===== src/rtl/store_be_buffer_if.sv =====
// Store request and data-memory write bus bundle for store_be_buffer.
interface store_be_buffer_if;
    logic        st_valid;
    logic [9:0]  st_instrType;
    logic [31:0] st_addr;
    logic [31:0] st_data;
    logic        st_ready;
    logic        st_exc;
    logic        pending;
    logic        mem_valid;
    logic [31:0] mem_addr;
    logic [3:0]  mem_be;
    logic [31:0] mem_wdata;
    logic        mem_ready;

    modport slave (
        input  st_valid, st_instrType, st_addr, st_data, mem_ready,
        output st_ready, st_exc, pending, mem_valid, mem_addr, mem_be, mem_wdata
    );

    modport master (
        output st_valid, st_instrType, st_addr, st_data, mem_ready,
        input  st_ready, st_exc, pending, mem_valid, mem_addr, mem_be, mem_wdata
    );
endinterface


===== src/rtl/store_be_buffer.sv =====
// Store buffer: AdES check, byte-lane formatting and a FIFO draining to the data bus.
// Optional macro STORE_BYPASS_EN lets a legal store pass straight through an empty, ready buffer.
module store_be_buffer #(
    parameter int unsigned DEPTH    = 4,
    parameter logic [9:0]  INSTR_SB = 10'h028,
    parameter logic [9:0]  INSTR_SH = 10'h029,
    parameter logic [9:0]  INSTR_SW = 10'h02B
) (
    input logic           clk,
    input logic           reset,
    store_be_buffer_if.slave bus
);
    localparam int unsigned AW = $clog2(DEPTH);

    logic [AW-1:0] head, tail;
    logic [AW:0]   count;
    logic [31:0]   q_addr  [DEPTH];
    logic [3:0]    q_be    [DEPTH];
    logic [31:0]   q_wdata [DEPTH];

    logic        is_sb, is_sh, is_sw, is_store;
    logic [1:0]  size_m1;
    logic [32:0] last;
    logic        in_dm, in_tc, in_ig, misalign, ro_reg, exc;
    logic [31:0] f_addr, f_wdata, lane_mask;
    logic [3:0]  f_be;
    logic        legal, full, head_valid, bypass, enq, deq;

    function automatic logic in_rng(input logic [31:0] a, input logic [32:0] l,
                                    input logic [31:0] lo, input logic [31:0] hi);
        return (a >= lo) && (l <= {1'b0, hi});
    endfunction

    always_comb begin
        is_sb    = (bus.st_instrType == INSTR_SB);
        is_sh    = (bus.st_instrType == INSTR_SH);
        is_sw    = (bus.st_instrType == INSTR_SW);
        is_store = is_sb | is_sh | is_sw;
        size_m1  = is_sw ? 2'd3 : (is_sh ? 2'd1 : 2'd0);
        // 33-bit end address so a wrap past 0xFFFF_FFFF cannot look in range
        last     = {1'b0, bus.st_addr} + {31'd0, size_m1};
        in_dm    = in_rng(bus.st_addr, last, 32'h0000_0000, 32'h0000_2FFF);
        in_tc    = in_rng(bus.st_addr, last, 32'h0000_7F00, 32'h0000_7F0B)
                 | in_rng(bus.st_addr, last, 32'h0000_7F10, 32'h0000_7F1B);
        in_ig    = in_rng(bus.st_addr, last, 32'h0000_7F20, 32'h0000_7F23);
        misalign = (is_sw & (bus.st_addr[1:0] != 2'b00)) | (is_sh & bus.st_addr[0]);
        ro_reg   = (bus.st_addr[31:2] == 30'h0000_1FC2) | (bus.st_addr[31:2] == 30'h0000_1FC6);
        exc      = bus.st_valid & is_store &
                   (misalign | !(in_dm | in_tc | in_ig) | ((is_sh | is_sb) & in_tc) | ro_reg);
    end

    always_comb begin
        f_addr  = {bus.st_addr[31:2], 2'b00};
        f_be    = 4'b0000;
        f_wdata = '0;
        if (is_sw) begin
            f_be    = 4'b1111;
            f_wdata = bus.st_data;
        end else if (is_sh) begin
            f_be    = bus.st_addr[1] ? 4'b1100 : 4'b0011;
            f_wdata = {2{bus.st_data[15:0]}};
        end else if (is_sb) begin
            f_be    = 4'b0001 << bus.st_addr[1:0];
            f_wdata = {4{bus.st_data[7:0]}};
        end
        lane_mask = {{8{f_be[3]}}, {8{f_be[2]}}, {8{f_be[1]}}, {8{f_be[0]}}};
        f_wdata   = f_wdata & lane_mask;
    end

    assign full       = (count == (AW + 1)'(DEPTH));
    assign head_valid = (count != '0);
    assign legal      = bus.st_valid & is_store & !exc;

`ifdef STORE_BYPASS_EN
    assign bypass = !head_valid & bus.mem_ready & legal;
`else
    assign bypass = 1'b0;
`endif

    assign enq = legal & !full & !bypass;
    assign deq = head_valid & bus.mem_ready;

    assign bus.st_ready = !full;
    assign bus.st_exc   = exc;
    assign bus.pending  = head_valid;

    always_comb begin
        bus.mem_valid = head_valid;
        bus.mem_addr  = head_valid ? q_addr[head]  : '0;
        bus.mem_be    = head_valid ? q_be[head]    : '0;
        bus.mem_wdata = head_valid ? q_wdata[head] : '0;
        if (bypass) begin
            bus.mem_valid = 1'b1;
            bus.mem_addr  = f_addr;
            bus.mem_be    = f_be;
            bus.mem_wdata = f_wdata;
        end
    end

    always_ff @(posedge clk) begin
        if (reset) begin
            head  <= '0;
            tail  <= '0;
            count <= '0;
            for (int unsigned i = 0; i < DEPTH; i++) begin
                q_addr[i]  <= '0;
                q_be[i]    <= '0;
                q_wdata[i] <= '0;
            end
        end else begin
            if (enq) begin
                q_addr[tail]  <= f_addr;
                q_be[tail]    <= f_be;
                q_wdata[tail] <= f_wdata;
                tail          <= tail + 1'b1;
            end
            if (deq) begin
                head <= head + 1'b1;
            end
            case ({enq, deq})
                2'b10:   count <= count + 1'b1;
                2'b01:   count <= count - 1'b1;
                default: count <= count;
            endcase
        end
    end
endmodule


===== src/flat_wrapper.sv =====
// flat-port wrapper written by rule: the top's interface ports become plain ports
module store_be_buffer_flat 
#(
    parameter int unsigned DEPTH    = 4,
    parameter logic [9:0]  INSTR_SB = 10'h028,
    parameter logic [9:0]  INSTR_SH = 10'h029,
    parameter logic [9:0]  INSTR_SW = 10'h02B
)
  (clk, reset, bus_st_valid, bus_st_instrType, bus_st_addr, bus_st_data, bus_mem_ready, bus_st_ready, bus_st_exc, bus_pending, bus_mem_valid, bus_mem_addr, bus_mem_be, bus_mem_wdata);
  store_be_buffer_if bus_i ();
  input logic clk;
  input logic reset;
  input wire logic [$bits(bus_i.st_valid)-1:0] bus_st_valid;
  input wire logic [$bits(bus_i.st_instrType)-1:0] bus_st_instrType;
  input wire logic [$bits(bus_i.st_addr)-1:0] bus_st_addr;
  input wire logic [$bits(bus_i.st_data)-1:0] bus_st_data;
  input wire logic [$bits(bus_i.mem_ready)-1:0] bus_mem_ready;
  output wire logic [$bits(bus_i.st_ready)-1:0] bus_st_ready;
  output wire logic [$bits(bus_i.st_exc)-1:0] bus_st_exc;
  output wire logic [$bits(bus_i.pending)-1:0] bus_pending;
  output wire logic [$bits(bus_i.mem_valid)-1:0] bus_mem_valid;
  output wire logic [$bits(bus_i.mem_addr)-1:0] bus_mem_addr;
  output wire logic [$bits(bus_i.mem_be)-1:0] bus_mem_be;
  output wire logic [$bits(bus_i.mem_wdata)-1:0] bus_mem_wdata;
  assign bus_i.st_valid = bus_st_valid;
  assign bus_i.st_instrType = bus_st_instrType;
  assign bus_i.st_addr = bus_st_addr;
  assign bus_i.st_data = bus_st_data;
  assign bus_i.mem_ready = bus_mem_ready;
  assign bus_st_ready = bus_i.st_ready;
  assign bus_st_exc = bus_i.st_exc;
  assign bus_pending = bus_i.pending;
  assign bus_mem_valid = bus_i.mem_valid;
  assign bus_mem_addr = bus_i.mem_addr;
  assign bus_mem_be = bus_i.mem_be;
  assign bus_mem_wdata = bus_i.mem_wdata;
  store_be_buffer #(.DEPTH(DEPTH), .INSTR_SB(INSTR_SB), .INSTR_SH(INSTR_SH), .INSTR_SW(INSTR_SW)) u_core (.clk(clk), .reset(reset), .bus(bus_i));
endmodule

===== config.mk =====
export PLATFORM = asap7
export DESIGN_NAME = store_be_buffer_flat
export DESIGN_NICKNAME = d
export VERILOG_FILES = /design/src/rtl/store_be_buffer_if.sv /design/src/rtl/store_be_buffer.sv /design/src/flat_wrapper.sv
export SDC_FILE = /design/constraint.sdc
export NUM_CORES = 1
export LEC_CHECK = 0
export ABC_AREA = 1
export BUFFER_PORTS_ARGS = -buffer_cell BUFx2_ASAP7_75t_R
export CAP_MARGIN = 40
export CORE_ASPECT_RATIO = 1.4
export CORE_MARGIN = 1.5
export CORE_UTILIZATION = 59
export CORNER = TC
export DETAILED_ROUTE_END_ITERATION = 10
export PLACE_DENSITY = 0.82
export RECOVER_POWER = 25
export SLEW_MARGIN = 40
export SYNTH_ARGS = -nofsm -noshare
export SYNTH_HDL_FRONTEND = slang
export SYNTH_SLANG_ARGS = --single-unit

===== constraint.sdc =====
# times in ps, capacitances in fF
create_clock -name clk -period 1320 [get_ports clk]
set_input_delay 264 -clock clk [delete_from_list [all_inputs] [get_ports clk]]
set_output_delay 264 -clock clk [all_outputs]
set_load 2 [all_outputs]

===== asap7_excerpts/config.mk =====
# Some lines of asap7/config.mk
# The design's config.mk overrides what is set with ?=.
export DONT_USE_CELLS          = *x1p*_ASAP7* *xp*_ASAP7*
export DONT_USE_CELLS          += SDF* ICG*
export IO_PLACER_H             ?= M4
export IO_PLACER_V             ?= M5
export PLACE_DENSITY ?= 0.60
export MIN_ROUTING_LAYER       ?= M2
export MIN_CLK_ROUTING_LAYER   ?= M4
export MAX_ROUTING_LAYER       ?= M7

===== asap7_excerpts/tech.lef =====
# Some lines of asap7/lef/asap7_tech_1x_201209.lef
LAYER M2
  TYPE ROUTING ;
  DIRECTION HORIZONTAL ;
  WIDTH 0.018 ;
  PITCH 0.045 0.036 ;
END M2
LAYER M3
  TYPE ROUTING ;
  DIRECTION VERTICAL ;
  PITCH 0.036 ;
  WIDTH 0.018 ;
END M3
LAYER M4
  TYPE ROUTING ;
  DIRECTION HORIZONTAL ;
  PITCH 0.048 ;
  WIDTH 0.024 ;
END M4
LAYER M5
  TYPE ROUTING ;
  DIRECTION VERTICAL ;
  PITCH 0.048 ;
  WIDTH 0.024 ;
END M5
LAYER M6
  TYPE ROUTING ;
  DIRECTION HORIZONTAL ;
  PITCH 0.064 ;
  WIDTH 0.032 ;
END M6
LAYER M7
  TYPE ROUTING ;
  DIRECTION VERTICAL ;
  PITCH 0.064 ;
  WIDTH 0.032 ;
  TYPE ROUTING ;
  DIRECTION VERTICAL ;
END M7
# Some lines of asap7/lef/asap7sc7p5t_28_R_1x_220121a.lef
SITE asap7sc7p5t
  CLASS CORE ;
  SIZE 0.054 BY 0.270 ;
END asap7sc7p5t

===== asap7_excerpts/setRC.tcl =====
# Some lines of asap7/setRC.tcl
# Resistance in kohm and capacitance in fF, per um of wire. Final timing uses extracted values instead.
set_layer_rc -layer M2 -resistance 4.62311E-02 -capacitance 1.84542E-01
set_layer_rc -layer M3 -resistance 3.63251E-02 -capacitance 1.53955E-01
set_layer_rc -layer M4 -resistance 2.03083E-02 -capacitance 1.89434E-01
set_layer_rc -layer M5 -resistance 1.93005E-02 -capacitance 1.71593E-01
set_layer_rc -layer M6 -resistance 1.18619E-02 -capacitance 1.76146E-01
set_layer_rc -layer M7 -resistance 1.25311E-02 -capacitance 1.47030E-01
set_wire_rc -signal -resistance 3.23151E-02 -capacitance 1.73323E-01
set_wire_rc -clock -resistance 5.13971E-02 -capacitance 1.44549E-01

===== asap7_excerpts/cells.lib =====
/* Parts of the Liberty data used for synthesis and timing (excerpt, values as in the source).
   Cells: for some kinds of gate, the type with the most total area after synthesis of run 1. Some
   cells of the worst setup path after layout of run 1 are included. Some of that path's arcs have
   their delay table, in full. The other tables are samples, cut to their first index points. Units
   and nominal conditions, the same in each file, are given once. Everything else is left out. */
/* asap7/lib/NLDM/asap7sc7p5t_AO_RVT_TT_nldm_211120.lib.gz */
library (asap7sc7p5t_AO_RVT_TT_nldm_211120) {
  delay_model : table_lookup;
  capacitive_load_unit (1,ff);
  leakage_power_unit : "1pW";
  time_unit : "1ps";
  voltage_unit : "1V";
  nom_temperature : 25;
  nom_voltage : 0.7;
  operating_conditions (PVT_0P7V_25C) {
    process : 1;
    temperature : 25;
    voltage : 0.7;
  }
  cell (AO21x1_ASAP7_75t_R) {
    area : 0.08748;
    leakage_power () {
      value : 121.333;
    }
    pin (Y) {
      direction : output;
      function : "(A1 * A2) + (B)";
    }
    pin (A1) {
      direction : input;
      capacitance : 0.556025;
      rise_capacitance : 0.556025;
      fall_capacitance : 0.547479;
    }
    pin (A2) {
      direction : input;
      capacitance : 0.57002;
      rise_capacitance : 0.57002;
      fall_capacitance : 0.56961;
    }
    pin (B) {
      direction : input;
      capacitance : 0.570737;
      rise_capacitance : 0.56451;
      fall_capacitance : 0.570737;
    }
  }
}
/* asap7/lib/NLDM/asap7sc7p5t_INVBUF_RVT_TT_nldm_220122.lib.gz */
library (asap7sc7p5t_INVBUF_RVT_TT_nldm_211120) {
  lu_table_template (delay_template_7x7_x1) {
    variable_1 : input_net_transition;
    variable_2 : total_output_net_capacitance;
  }
  cell (INVx1_ASAP7_75t_R) {
    area : 0.04374;
    pin (Y) {
      direction : output;
      function : "!A";
      timing () {
        related_pin : "A";
        timing_sense : negative_unate;
        timing_type : combinational;
        cell_fall (delay_template_7x7_x1) {
          index_1 ("5, 10, 20, 40, 80, 160, 320");
          index_2 ("0.72, 1.44, 2.88, 5.76, 11.52, 23.04, 46.08");
          values ( \
            "6.00518, 8.39622, 13.0781, 22.4237, 41.1426, 78.379, 153.031", \
            "7.71302, 10.1596, 14.8368, 24.1492, 42.761, 80.0613, 154.617", \
            "10.1061, 13.3743, 18.4017, 27.697, 46.399, 83.5346, 158.105", \
            "13.269, 17.8226, 24.5832, 35.049, 53.655, 90.7296, 165.181", \
            "17.3575, 23.7179, 33.1966, 47.1425, 68.0362, 105.158, 179.514", \
            "22.5185, 31.2389, 44.3655, 63.7283, 92.1292, 134.491, 208.906", \
            "28.6074, 40.4989, 58.5851, 85.3283, 124.678, 182.428, 267.697" \
          );
        }
      }
    }
    pin (A) {
      direction : input;
      capacitance : 0.619928;
      rise_capacitance : 0.619928;
      fall_capacitance : 0.619647;
    }
  }
}
/* asap7/lib/NLDM/asap7sc7p5t_OA_RVT_TT_nldm_211120.lib.gz */
library (asap7sc7p5t_OA_RVT_TT_nldm_211120) {
  cell (OAI21x1_ASAP7_75t_R) {
    area : 0.11664;
    leakage_power () {
      value : 140.085;
    }
    pin (Y) {
      direction : output;
      function : "(!A1 * !A2) + (!B)";
    }
    pin (A1) {
      direction : input;
      capacitance : 1.1124;
      rise_capacitance : 1.1124;
      fall_capacitance : 1.09705;
    }
    pin (A2) {
      direction : input;
      capacitance : 0.952497;
      rise_capacitance : 0.952497;
      fall_capacitance : 0.952422;
    }
    pin (B) {
      direction : input;
      capacitance : 1.25069;
      rise_capacitance : 1.24855;
      fall_capacitance : 1.25069;
    }
  }
}
/* asap7/lib/NLDM/asap7sc7p5t_SEQ_RVT_TT_nldm_220123.lib */
library (asap7sc7p5t_SEQ_RVT_TT_nldm_220123) {
  power_lut_template (passive_power_template_7x1) {
    variable_1 : input_transition_time;
  }
  cell (DFFHQNx1_ASAP7_75t_R) {
    area : 0.2916;
    leakage_power () {
      value : 229.737;
    }
    pin (QN) {
      direction : output;
      function : "IQN";
    }
    pin (CLK) {
      direction : input;
      capacitance : 0.474736;
      rise_capacitance : 0.474467;
      fall_capacitance : 0.474736;
      internal_power () {
        when : "(!D * !QN)";
        fall_power (passive_power_template_7x1) {
          index_1 ("5, 10");
          values ( \
            "0.573837, 0.570405" \
          );
        }
      }
    }
    pin (D) {
      direction : input;
      capacitance : 0.558822;
      rise_capacitance : 0.558822;
      fall_capacitance : 0.555706;
    }
    ff (IQN,IQNN) {
      clocked_on : "CLK";
      next_state : "!D";
    }
  }
}
/* asap7/lib/NLDM/asap7sc7p5t_SIMPLE_RVT_TT_nldm_211120.lib.gz */
library (asap7sc7p5t_SIMPLE_RVT_TT_nldm_211120) {
  lu_table_template (delay_template_7x7_x1) {
    variable_1 : input_net_transition;
    variable_2 : total_output_net_capacitance;
  }
  cell (AND2x2_ASAP7_75t_R) {
    area : 0.08748;
    pin (Y) {
      direction : output;
      function : "(A * B)";
      timing () {
        related_pin : "A";
        timing_sense : positive_unate;
        timing_type : combinational;
        cell_fall (delay_template_7x7_x1) {
          index_1 ("5, 10, 20, 40, 80, 160, 320");
          index_2 ("1.44, 2.88, 5.76, 11.52, 23.04, 46.08, 92.16");
          values ( \
            "19.9919, 23.1239, 28.4419, 38.1415, 57.0317, 94.551, 169.473", \
            "21.725, 24.9537, 30.1952, 40.002, 58.8645, 96.4032, 171.287", \
            "25.4196, 28.5315, 33.8085, 43.554, 62.4467, 99.9708, 174.893", \
            "32.0602, 35.2617, 40.5906, 50.3558, 69.2527, 106.786, 181.715", \
            "42.0096, 45.4473, 51.0381, 60.9304, 79.8153, 117.313, 192.227", \
            "56.0245, 59.8294, 65.762, 75.786, 94.7709, 132.358, 207.182", \
            "75.3548, 79.7091, 86.2756, 96.7841, 115.751, 153.2, 228.1" \
          );
        }
      }
    }
    pin (A) {
      direction : input;
      capacitance : 0.483326;
      rise_capacitance : 0.483326;
      fall_capacitance : 0.470103;
    }
    pin (B) {
      direction : input;
      capacitance : 0.526322;
      rise_capacitance : 0.526025;
      fall_capacitance : 0.526322;
    }
  }
  cell (NAND2x1_ASAP7_75t_R) {
    area : 0.08748;
    leakage_power () {
      value : 91.2355;
    }
    pin (Y) {
      direction : output;
      function : "(!A) + (!B)";
    }
    pin (A) {
      direction : input;
      capacitance : 0.990183;
      rise_capacitance : 0.990183;
      fall_capacitance : 0.953971;
    }
    pin (B) {
      direction : input;
      capacitance : 0.990331;
      rise_capacitance : 0.988843;
      fall_capacitance : 0.990331;
    }
  }
  cell (NAND3x1_ASAP7_75t_R) {
    area : 0.16038;
    pin (Y) {
      direction : output;
      function : "(!A) + (!B) + (!C)";
      timing () {
        related_pin : "A";
        timing_sense : negative_unate;
        timing_type : combinational;
        cell_rise (delay_template_7x7_x1) {
          index_1 ("5, 10, 20, 40, 80, 160, 320");
          index_2 ("0.72, 1.44, 2.88, 5.76, 11.52, 23.04, 46.08");
          values ( \
            "9.71966, 12.912, 18.8652, 30.5001, 53.3119, 98.8595, 189.72", \
            "11.3583, 14.5689, 20.5383, 32.164, 55.0743, 100.603, 191.537", \
            "14.7133, 18.0417, 23.9237, 35.6687, 58.6012, 104.261, 195.142", \
            "19.5648, 24.0707, 31.2752, 42.906, 65.9822, 111.641, 202.353", \
            "26.5567, 32.7135, 42.4809, 57.1738, 81.1488, 126.105, 217.32", \
            "37.1159, 45.3909, 58.5854, 78.8915, 109.682, 156.915, 247.111", \
            "53.4561, 64.2984, 82.1594, 109.106, 151.982, 214.241, 308.337" \
          );
        }
      }
    }
    pin (A) {
      direction : input;
      capacitance : 1.29358;
      rise_capacitance : 1.29249;
      fall_capacitance : 1.29358;
    }
    pin (B) {
      direction : input;
      capacitance : 1.26033;
      rise_capacitance : 1.26033;
      fall_capacitance : 1.20717;
    }
    pin (C) {
      direction : input;
      capacitance : 1.208;
      rise_capacitance : 1.208;
      fall_capacitance : 1.14982;
    }
  }
}

==> Use of the excerpt's cells after synthesis of run 1 <==
{ "synth_cell_usage": {"columns": ["cell", "count", "total_area_um2"], "rows": [
  ["DFFHQNx1", 205, 59.778],
  ["OAI21x1", 171, 19.945],
  ["AO21x1", 212, 18.546],
  ["NAND2x1", 202, 17.671],
  ["INVx1", 221, 9.667],
  ["NAND3x1", 23, 3.689],
  ["AND2x2", 29, 2.537],
  ["other types (29)", 394, 44.148],
  ["total", 1457, 175.981]
]} }

==> Cell delays on the worst setup path of the routed design of run 1 <==
Loads are pin plus wire capacitance. Wire resistance can move a delay away from a plain table lookup.
{ "layout_path_start": {"kind": "input-to-output", "input_arrival_ps": 264.0} }
{ "layout_path_arcs": {"columns": ["cell", "pins", "edges", "wire_delay_in_ps", "in_slew_ps", "fanout", "load_fF", "arc_delay_ps", "out_arrival_ps"], "rows": [
  ["BUFx2", "A->Y", "rise->rise", 0.1, 0.2, 1, 1.07, 14.5, 278.6],
  ["NOR2x1", "A->Y", "rise->fall", 0.1, 9.1, 4, 4.04, 20.8, 299.4],
  ["NAND2x1", "B->Y", "fall->rise", 0.9, 34.1, 2, 2.75, 26.9, 327.2],
  ["NOR2x1", "A->Y", "rise->fall", 0.6, 33.1, 10, 11.47, 52.9, 380.7],
  ["NAND3x2", "A->Y", "fall->rise", 1.3, 89.3, 3, 3.58, 37.0, 419.0],
  ["OAI21x1", "B->Y", "rise->fall", 0.3, 44.3, 10, 12.41, 53.5, 472.9],
  ["NAND3x1", "A->Y", "fall->rise", 1.8, 87.9, 6, 6.47, 62.0, 536.7],
  ["INVx1", "A->Y", "rise->fall", 0.7, 76.6, 1, 1.13, 20.5, 558.0],
  ["NAND2x1", "B->Y", "fall->rise", 0.1, 23.7, 2, 2.25, 21.2, 579.3],
  ["AOI21x1", "A1->Y", "rise->fall", 0.1, 27.4, 3, 2.86, 21.2, 600.6],
  ["NAND2x1", "B->Y", "fall->rise", 0.3, 26.4, 2, 2.51, 23.2, 624.1],
  ["NOR2x1", "B->Y", "rise->fall", 0.2, 29.4, 1, 1.00, 14.8, 639.1],
  ["AOI21x1", "A2->Y", "fall->rise", 0.1, 17.4, 2, 2.10, 19.0, 658.2],
  ["NAND2x1", "B->Y", "rise->fall", 0.2, 25.8, 2, 2.52, 18.0, 676.3],
  ["AND2x2", "A->Y", "fall->fall", 0.1, 32.2, 1, 1.15, 28.8, 705.3],
  ["NAND2x1", "B->Y", "fall->rise", 0.1, 9.5, 1, 0.70, 9.9, 715.2],
  ["AND2x2", "B->Y", "rise->rise", 0.1, 13.6, 1, 0.99, 21.0, 736.3],
  ["BUFx2", "A->Y", "rise->rise", 0.1, 9.8, 1, 2.19, 20.5, 756.9]
]} }
{ "layout_path_end": {"arrival_ps": 757.1, "required_ps": 1056.0, "slack_ps": 298.9} }

==> results.txt, run 1 <==
----------------------------------------------------
[Run status]
  Outcome ... finished, violations left
  Violated checks ... max-slew violations

[Layout]
  Final core utilization ... 0.653
  Nets ... 1,647
  Cell area after layout ... 193 µm²
  ANT cells ... 0
  Share of layout cells above drive strength 1 ... 0.183
  Relative area change from synthesis to final layout ... 9.64%
  Number of filler instances in the final layout ... 1,594

[Synthesis]
  Sequential cell area fraction in the yosys report ... 0.340
  Average instance area after synthesis ... 0.121 µm²
  Synth Instances ... 1,457
  Unique cell type count in the Yosys netlist ... 36
  Count of state elements after synthesis ... 205
  Synthesis warning total ... 1
  Post-Syn Area ... 176 µm²

[Setup path]
  Critical R2R Launch ... u_core.count[2]
  Max incr delay on CP ... 62 ps
  Slowest-stage cell, CP ... NAND3x1_ASAP7_75t_R
  Series of cell instances along the critical path ... BUFx2 > NOR2x1 > NAND2x1 > NOR2x1 > NAND3x2 > OAI21x1 > NAND3x1 > INVx1 > NAND2x1 > AOI21x1 > NAND2x1 > NOR2x1 > AOI21x1 > NAND2x1 > AND2x2 > NAND2x1 > AND2x2 > BUFx2
  Type of the setup path with the least slack ... input port to output port
  Worst-path maximum fanout ... 10
  Data arrival time of the critical path ... 757 ps
  Required time of the critical path ... 1056 ps
  Most used cell, CP ... NAND2x1_ASAP7_75t_R
  CP endpoint kind ... output port
  CP startpoint kind ... input port
  Register-to-register path setup slack ... 863 ps
  Crit. Startpoint ... bus_st_instrType[8]

[Clock tree]
  Number of buffers created by CTS ... 23
  Deepest level of the CTS H-tree ... 1
  Number of buffers added to fix hold violations after cts ... 0
  Post-CTS repair timing setup buffer count ... 0
  Clock tree from TritonCTS ... built
  Clk Latency, worst-skew pair ... 98 ps
  CTS-repair resized insts ... 0
  Buffer levels on the longest clock path ... 3
  Root buffer selected by CTS ... BUFx4_ASAP7_75t_R
  Clock slew at reported path FFs ... 17 ps
  TritonCTS sink count ... 205

[Power]
  P_leak ... 175 nW
  Part of the power in registers ... 0.412
  Fraction of power spent switching nets ... 0.312
  Power consumption ... 0.461 mW
  PwrDens ... 2390 mW/mm²
  Maximum vdd drop ... 1.01 mV
  Logic gate share of total power ... 0.263
  Switching power summed over all nets ... 0.144 mW
  Clock power frac ... 0.324
  Int Pwr ... 0.317 mW

[Global routing]
  Largest net degree at the start of global routing ... 58
  Vias in the first global route ... 11,900
  First-pass GRT wire length ... 6180 µm
  Tot GR Track Use ... 0.115
  GR Overflow Total ... 0

[STA]
  Slew margin rel. ... -0.0674
  Worst Tran Pin Value ... 342 ps
  Setup repair after global routing missed its margin ... false
  Clock skew ... 9.73 ps
  Final sum of negative setup slack ... 0 ps
  Period utilisation layout ... 0.774
  Min Clock Period, post-route ... 1021 ps
  Max Freq ... 979 MHz
  Fin. Hold Viols ... 0
  Hold WS ... 51.5 ps
  Setup Viol. Count Final ... 0
  Max-slew violation count ... 43

[Floorplan]
  Area inside the core boundary ... 295 µm²
  Number of top-level pins ... 150
  Initial cell density of the core ... 0.596
  X dimension of the die ... 17.6 µm
  DIE AREA ... 412 µm²
  Height of the die ... 23.4 µm
  Number of core rows ... 75

[Route]
  Wire length per cell after detailed routing ... 2.30 µm
  Number of violations reported at the end of detailed-routing iteration 0 ... 166
  Number of remaining DRC errors ... 0
  Total Routed Length ... 3990 µm
  Antenna-violating nets left ... 0
  Post-DR vias/cell ... 7.28
  Total number of vias ... 12,600
  Count of TritonRoute iterations in the first routing pass ... 4

[Placed design]
  Final estimated routing congestion in global placement ... 0.591
  Port Buffer Count ... 130
  Post-detailed-placement half-perimeter wirelength ... 3020 µm
  Standard cell area after detailed placement ... 187 µm²

[Hold path]
  Hold Crit Start ... u_core.q_addr[1][1]
  Classification of the worst-slack hold path ... register to register

[Flow run]
  Number of max-cap violations ... 0

----------------------------------------------------
-- metrics by stage --
step / instances / setup slack (ps)
2_1_floorplan: 1475 / 434
3_3_place_gp: 1673 / 342
3_5_place_dp: 1694 / 349
4_1_cts: 1736 / 348
5_1_grt: 1736 / 277
6_report: 1736 / 299
-- synth_stat cells --
cell type             instances  area share
INVx3_ASAP7_75t_R             2     0.00083
NAND3x1_ASAP7_75t_R          23       0.021
AOI21x1_ASAP7_75t_R          62       0.041
INVx2_ASAP7_75t_R             1     0.00033
NAND2x1_ASAP7_75t_R         202        0.10
OAI21x1_ASAP7_75t_R         171        0.11
BUFx3_ASAP7_75t_R            12      0.0060
OR2x2_ASAP7_75t_R             3      0.0015
DFFHQNx1_ASAP7_75t_R        205        0.34
NOR2x2_ASAP7_75t_R            3      0.0025
OR3x1_ASAP7_75t_R             8      0.0040
BUFx6f_ASAP7_75t_R            7      0.0058
BUFx12f_ASAP7_75t_R           1      0.0015
BUFx2_ASAP7_75t_R            71       0.029
OA21x2_ASAP7_75t_R           22       0.013
OR4x1_ASAP7_75t_R             3      0.0017
AOI22x1_ASAP7_75t_R          12      0.0099
AO22x1_ASAP7_75t_R            3      0.0022
INVx4_ASAP7_75t_R             1     0.00050
AND2x2_ASAP7_75t_R           29       0.014
INVx1_ASAP7_75t_R           221       0.055
AND3x1_ASAP7_75t_R           33       0.016
AND4x1_ASAP7_75t_R            9      0.0052
AND2x4_ASAP7_75t_R            1     0.00083
AO31x2_ASAP7_75t_R            1      0.0013
AO32x1_ASAP7_75t_R            6      0.0040
OAI22x1_ASAP7_75t_R          39       0.032
AO21x1_ASAP7_75t_R          212        0.11
NOR3x1_ASAP7_75t_R            7      0.0064
OR5x1_ASAP7_75t_R             1     0.00066
NAND3x2_ASAP7_75t_R          13       0.022
NAND2x2_ASAP7_75t_R           1     0.00083
NOR2x1_ASAP7_75t_R           57       0.028
XOR2x2_ASAP7_75t_R           10      0.0091
TIELOx1_ASAP7_75t_R           1     0.00025
XNOR2x2_ASAP7_75t_R           4      0.0036
-- critical path, delay by kind of cell --
family | cells | cell delay, ps
AOI/OAI and AO/OA | 3 | 94
and+or+nand+nor | 12 | 336
buffers and inverters | 3 | 55
-- per-layer routing --
metal  vias up  track usage  routed length (µm)
M1        4969            -                   -
M4          76       0.0284                 479
M2        6790        0.254                1350
M6           0            0                   0
M5           0       0.0194                  89
M7           -            0                   0
M3         799        0.253                2060
-- power groups by stage --
| stage | sequential [mW] | clock (mW) | combinational [mW] |
|---|---|---|---|
| 6_report | 0.190 | 0.150 | 0.121 |
| 5_1_grt | 0.190 | 0.155 | 0.127 |
| 4_1_cts | 0.191 | 0.150 | 0.122 |
| 3_5_place_dp | 0.197 | 0 | 0.122 |
| 3_3_place_gp | 0.197 | 0 | 0.114 |
| 2_1_floorplan | 0.194 | 0 | 0.0964 |
-- layout by cell type, fill, tap and decap left out, types with 4 or more instances in the layout --
cell type             synthesis  final
OAI22x1_ASAP7_75t_R          39     39
OAI21x1_ASAP7_75t_R         171    171
AO21x1_ASAP7_75t_R          212    212
AND2x2_ASAP7_75t_R           29     30
NAND3x2_ASAP7_75t_R          13     12
BUFx4f_ASAP7_75t_R            0     12
XNOR2x2_ASAP7_75t_R           4      4
BUFx3_ASAP7_75t_R            12      5
AOI21x1_ASAP7_75t_R          62     62
AND3x1_ASAP7_75t_R           33     33
NAND2x1_ASAP7_75t_R         202    202
BUFx6f_ASAP7_75t_R            7     15
NOR3x1_ASAP7_75t_R            7      7
BUFx8_ASAP7_75t_R             0     20
XOR2x2_ASAP7_75t_R           10     10
BUFx10_ASAP7_75t_R            0      5
NAND3x1_ASAP7_75t_R          23     24
NOR2x1_ASAP7_75t_R           57     60
OA21x2_ASAP7_75t_R           22     22
BUFx2_ASAP7_75t_R            71    139
AOI22x1_ASAP7_75t_R          12     12
TIELOx1_ASAP7_75t_R           1     19
INVx1_ASAP7_75t_R           221    220
AND4x1_ASAP7_75t_R            9      9
OR3x1_ASAP7_75t_R             8      8
AO32x1_ASAP7_75t_R            6      6
DFFHQNx1_ASAP7_75t_R        205    205
-- logic make-up after synthesis --
| logic type | after synthesis | share of synthesized area |
|---|---|---|
| simple gates | 393 | 0.226 |
| xor+xnor | 14 | 0.0128 |
| compound gates | 528 | 0.322 |
| other cells | 1 | 0.000249 |
| flops | 205 | 0.340 |
| buf+inv | 316 | 0.0993 |
-- flip-flops by register name (all words and copies together), names as in the netlist, named ones only --
name            count
u_core.head         2
u_core.q_be        16
u_core.count        3
u_core.q_wdata    128
u_core.tail         2
u_core.q_addr      52
-- worst paths after layout --
| path | cells past startpoint | endpoint |
|---|---|---|
| worst min-delay path | 1 | u_core.q_addr[1][1] |
| worst min register to register | 1 | u_core.q_addr[1][1] |
| worst max-delay path | 18 | bus_st_exc |
| worst max register to register | 9 | u_core.q_addr[1][12] |
-- final cells by class --
| cell class | instances | area (µm²) | share of cell area |
|---|---|---|---|
| clock buffers | 41 | 6.04 | 0.0313 |
| clock inverters | 1 | 0.117 | 0.000605 |
| inverters | 225 | 9.97 | 0.0517 |
| repair buffers | 160 | 13.5 | 0.0700 |
| flip-flops and latches | 205 | 59.8 | 0.310 |
| tie cells | 19 | 0.831 | 0.00431 |
| multi-input cells | 935 | 98.3 | 0.510 |
| well taps | 150 | 4.37 | 0.0227 |
No activity file was read; power rests on OpenSTA's default activity.
==> run 2: changes to the inputs <==
--- a/config.mk
+++ b/config.mk
@@ -10,10 +10,10 @@
 export CAP_MARGIN = 40
 export CORE_ASPECT_RATIO = 1.4
 export CORE_MARGIN = 1.5
-export CORE_UTILIZATION = 59
+export CORE_UTILIZATION = 53
 export CORNER = TC
 export DETAILED_ROUTE_END_ITERATION = 10
-export PLACE_DENSITY = 0.82
+export PLACE_DENSITY = 0.78
 export RECOVER_POWER = 25
 export SLEW_MARGIN = 40
 export SYNTH_ARGS = -nofsm -noshare
==> constraint.sdc (replaced) <==
# times in ps, capacitances in fF
create_clock -name clk -period 921 [get_ports clk]
set_input_delay 184.2 -clock clk [delete_from_list [all_inputs] [get_ports clk]]
set_output_delay 184.2 -clock clk [all_outputs]
set_load 2 [all_outputs]
==> run 2 against run 1 <==
Net effect: the run still ends with max-slew violations unresolved; non-clock buffer count down 3; die area grew 9.6%; sequential power is 43% higher; combinational power up 45%; worst hold slack got worse by 0.70 ps; sequential share of layout area grew 0.36 points; clock power grew 21%; setup slack lost 230 ps; via count is 0.27% lower; critical path depth unchanged; wire length grew 1.6%; critical endpoint unchanged.
==> results.txt, run 2 (synthesized netlist as in run 1, its figures left out) <==
----------------------------------------------------
[Run status]
  Outcome ... finished, violations left (unchanged)
  Violated checks ... max-slew violations (unchanged)

[Route]
  Count of TritonRoute iterations in the first routing pass ... 4 (unchanged)
  Total Routed Length ... 4050 µm (was 3990 µm)
  Antenna-violating nets left ... 0 (unchanged)
  Number of violations reported at the end of detailed-routing iteration 0 ... 200 (was 166)
  Post-DR vias/cell ... 7.34 (was 7.28)
  Number of remaining DRC errors ... 0 (unchanged)
  Wire length per cell after detailed routing ... 2.36 µm (was 2.30 µm)
  Total number of vias ... 12,600 (about the same)

[Layout]
  Register ranked first by flip-flop count ... u_core.q_wdata (unchanged)
  Largest regs ... u_core.q_wdata x128, u_core.q_addr x52, u_core.q_be x16 (unchanged)
  Most common cell after layout, fill and taps aside ... INVx1_ASAP7_75t_R (unchanged)
  Relative area change from synthesis to final layout ... 8.42% (was 9.64%)
  Commonest non-fill, non-tap cells in the layout ... 221 x INVx1_ASAP7_75t_R, 212 x AO21x1_ASAP7_75t_R, 204 x DFFHQNx1_ASAP7_75t_R (was 220 x INVx1_ASAP7_75t_R, 212 x AO21x1_ASAP7_75t_R, 205 x DFFHQNx1_ASAP7_75t_R)
  Flip-flop count of the largest register after layout ... 128 (unchanged)
  Nets ... 1,633 (was 1,647)
  Share of layout cells above drive strength 1 ... 0.169 (was 0.183)
  Cell area after layout ... 191 µm² (was 193 µm²)
  Final Instance Count excl. Fillers ... 1,717 (was 1,736)
  ANT cells ... 0 (unchanged)

[Global routing]
  Tot GR Track Use ... 0.105 (was 0.115)
  First-pass GRT wire length ... 6220 µm (was 6180 µm)
  GR Overflow Total ... 0 (unchanged)
  Largest net degree at the start of global routing ... 54 (was 58)
  Vias in the first global route ... 11,600 (was 11,900)

[Clock tree]
  Clk Latency, worst-skew pair ... 79 ps (was 98 ps)
  Clock slew at reported path FFs ... 19 ps (was 17 ps)
  Root buffer selected by CTS ... BUFx8_ASAP7_75t_R (was BUFx4_ASAP7_75t_R)
  Number of buffers created by CTS ... 12 (was 23)
  Buffer levels on the longest clock path ... 3 (unchanged)
  Clock tree from TritonCTS ... built (unchanged)
  CTS-repair resized insts ... 0 (unchanged)
  Number of buffers added to fix hold violations after cts ... 0 (unchanged)
  Post-CTS repair timing setup buffer count ... 0 (unchanged)
  Deepest level of the CTS H-tree ... 1 (unchanged)
  TritonCTS sink count ... 205 (unchanged)

[STA]
  Period utilisation layout ... 0.921
  Hold WS ... 50.8 ps (was 51.5 ps)
  Max-slew violation count ... 50 (was 43)
  Clock skew ... 5.82 ps (was 9.73 ps)
  Final sum of negative setup slack ... 0 ps (unchanged)
  Worst Tran Pin Value ... 417 ps (was 342 ps)
  Setup repair after global routing missed its margin ... false (unchanged)
  Setup Viol. Count Final ... 0 (unchanged)
  Max Freq ... 1180 MHz
  Min Clock Period, post-route ... 848 ps
  Slew margin rel. ... -0.305 (was -0.0674)
  Fin. Hold Viols ... 0 (unchanged)

[Floorplan]
  Number of core rows ... 79 (was 75)
  DIE AREA ... 452 µm² (was 412 µm²)
  Height of the die ... 24.6 µm (was 23.4 µm)
  X dimension of the die ... 18.4 µm (was 17.6 µm)
  Initial cell density of the core ... 0.538 (was 0.596)
  Number of top-level pins ... 150 (unchanged)
  Area inside the core boundary ... 327 µm² (was 295 µm²)

[Placed design]
  Port Buffer Count ... 130 (unchanged)
  Standard cell area after detailed placement ... 187 µm² (about the same)
  Placed Instances ... 1,697 (was 1,694)
  Post-detailed-placement half-perimeter wirelength ... 3010 µm (was 3020 µm)
  Final estimated routing congestion in global placement ... 0.581 (was 0.591)

[Setup path]
  CP endpoint kind ... output port (unchanged)
  Worst-path maximum fanout ... 10 (unchanged)
  Type of the setup path with the least slack ... input port to output port (unchanged)
  Required time of the critical path ... 737 ps (was 1056 ps)
  CP startpoint kind ... input port (unchanged)
  Data arrival time of the critical path ... 664 ps (was 757 ps)

[Flow run]
  Number of max-cap violations ... 0 (unchanged)

[Hold path]
  Classification of the worst-slack hold path ... register to register (unchanged)

[Power]
  P_leak ... 172 nW (was 175 nW)
  Power consumption ... 0.629 mW (was 0.461 mW)
  Maximum vdd drop ... 2.28 mV (was 1.01 mV)
  PwrDens ... 3300 mW/mm² (was 2390 mW/mm²)

----------------------------------------------------
## run 2: cell count changes in the layout (fill, tap and decap cells not counted), moves of 3 or more
| cell | previous run | this run |
|---|---|---|
| BUFx3_ASAP7_75t_R | 5 | 9 |
| BUFx10_ASAP7_75t_R | 5 | 0 |
| BUFx8_ASAP7_75t_R | 20 | 3 |
| BUFx6f_ASAP7_75t_R | 15 | 7 |
| BUFx16f_ASAP7_75t_R | 1 | 11 |
| BUFx4_ASAP7_75t_R | 3 | 0 |
| BUFx4f_ASAP7_75t_R | 12 | 4 |
## run 2: stage by stage
step	setup WS [ps]	utilization
floorplan	195	-
global placement	117	0.565
detailed placement	105	0.571
CTS	110	0.584
global route	48.6	0.583
finish	72.7	0.583
## run 2: path summary, 6_finish.rpt
| path | startpoint | end | slack (ps) | cells past startpoint |
|---|---|---|---|---|
| worst max-delay path | bus_st_instrType[8] | bus_st_exc | 73 | 18 |
| worst min-delay path | u_core.q_addr[1][10] | u_core.q_addr[1][10] | 51 | 1 |
| worst max register to register | u_core.count[2] | u_core.q_addr[0][3] | 502 | 9 |
| worst min register to register | u_core.q_addr[1][10] | u_core.q_addr[1][10] | 51 | 1 |
## run 2: area by class of cell
class	count	area (µm²)
Timing Repair Buffer	157	12.8
Sequential cell	205	59.8
Clock buffer	16	3.99
Multi-Input combinational cell	935	98.4
Tap cell	158	4.61
Inverter	225	9.94
Tie cell	19	0.831
Fill cell	1760	136
Clock inverter	2	0.423
## run 2: worst max-delay path, stage by stage
cell and delay, ps:
BUFx2_ASAP7_75t_R 17, NOR2x2_ASAP7_75t_R 16, NAND2x1_ASAP7_75t_R 21, NOR2x1_ASAP7_75t_R 51, NAND3x2_ASAP7_75t_R 37, OAI21x1_ASAP7_75t_R 54, NAND3x1_ASAP7_75t_R 63, INVx1_ASAP7_75t_R 20
NAND2x1_ASAP7_75t_R 21, AOI21x1_ASAP7_75t_R 21, NAND2x1_ASAP7_75t_R 23, NOR2x1_ASAP7_75t_R 15, AOI21x1_ASAP7_75t_R 19, NAND2x1_ASAP7_75t_R 18, AND2x2_ASAP7_75t_R 29, NAND2x1_ASAP7_75t_R 9
AND2x2_ASAP7_75t_R 21, BUFx2_ASAP7_75t_R 21
## run 2: routing by layer
| metal | routed length (µm) | global-route usage |
|---|---|---|
| M7 | 0 | 0 |
| M6 | 0 | 0 |
| M5 | 64 | 0.0127 |
| M4 | 445 | 0.0253 |
| M3 | 2080 | 0.227 |
| M2 | 1460 | 0.239 |
## run 2: where the power goes
part           internal (mW)  switching (mW)
Sequential             0.267         0.00430
Combinational         0.0666           0.109
Clock                 0.0915          0.0905
Total                  0.425           0.203
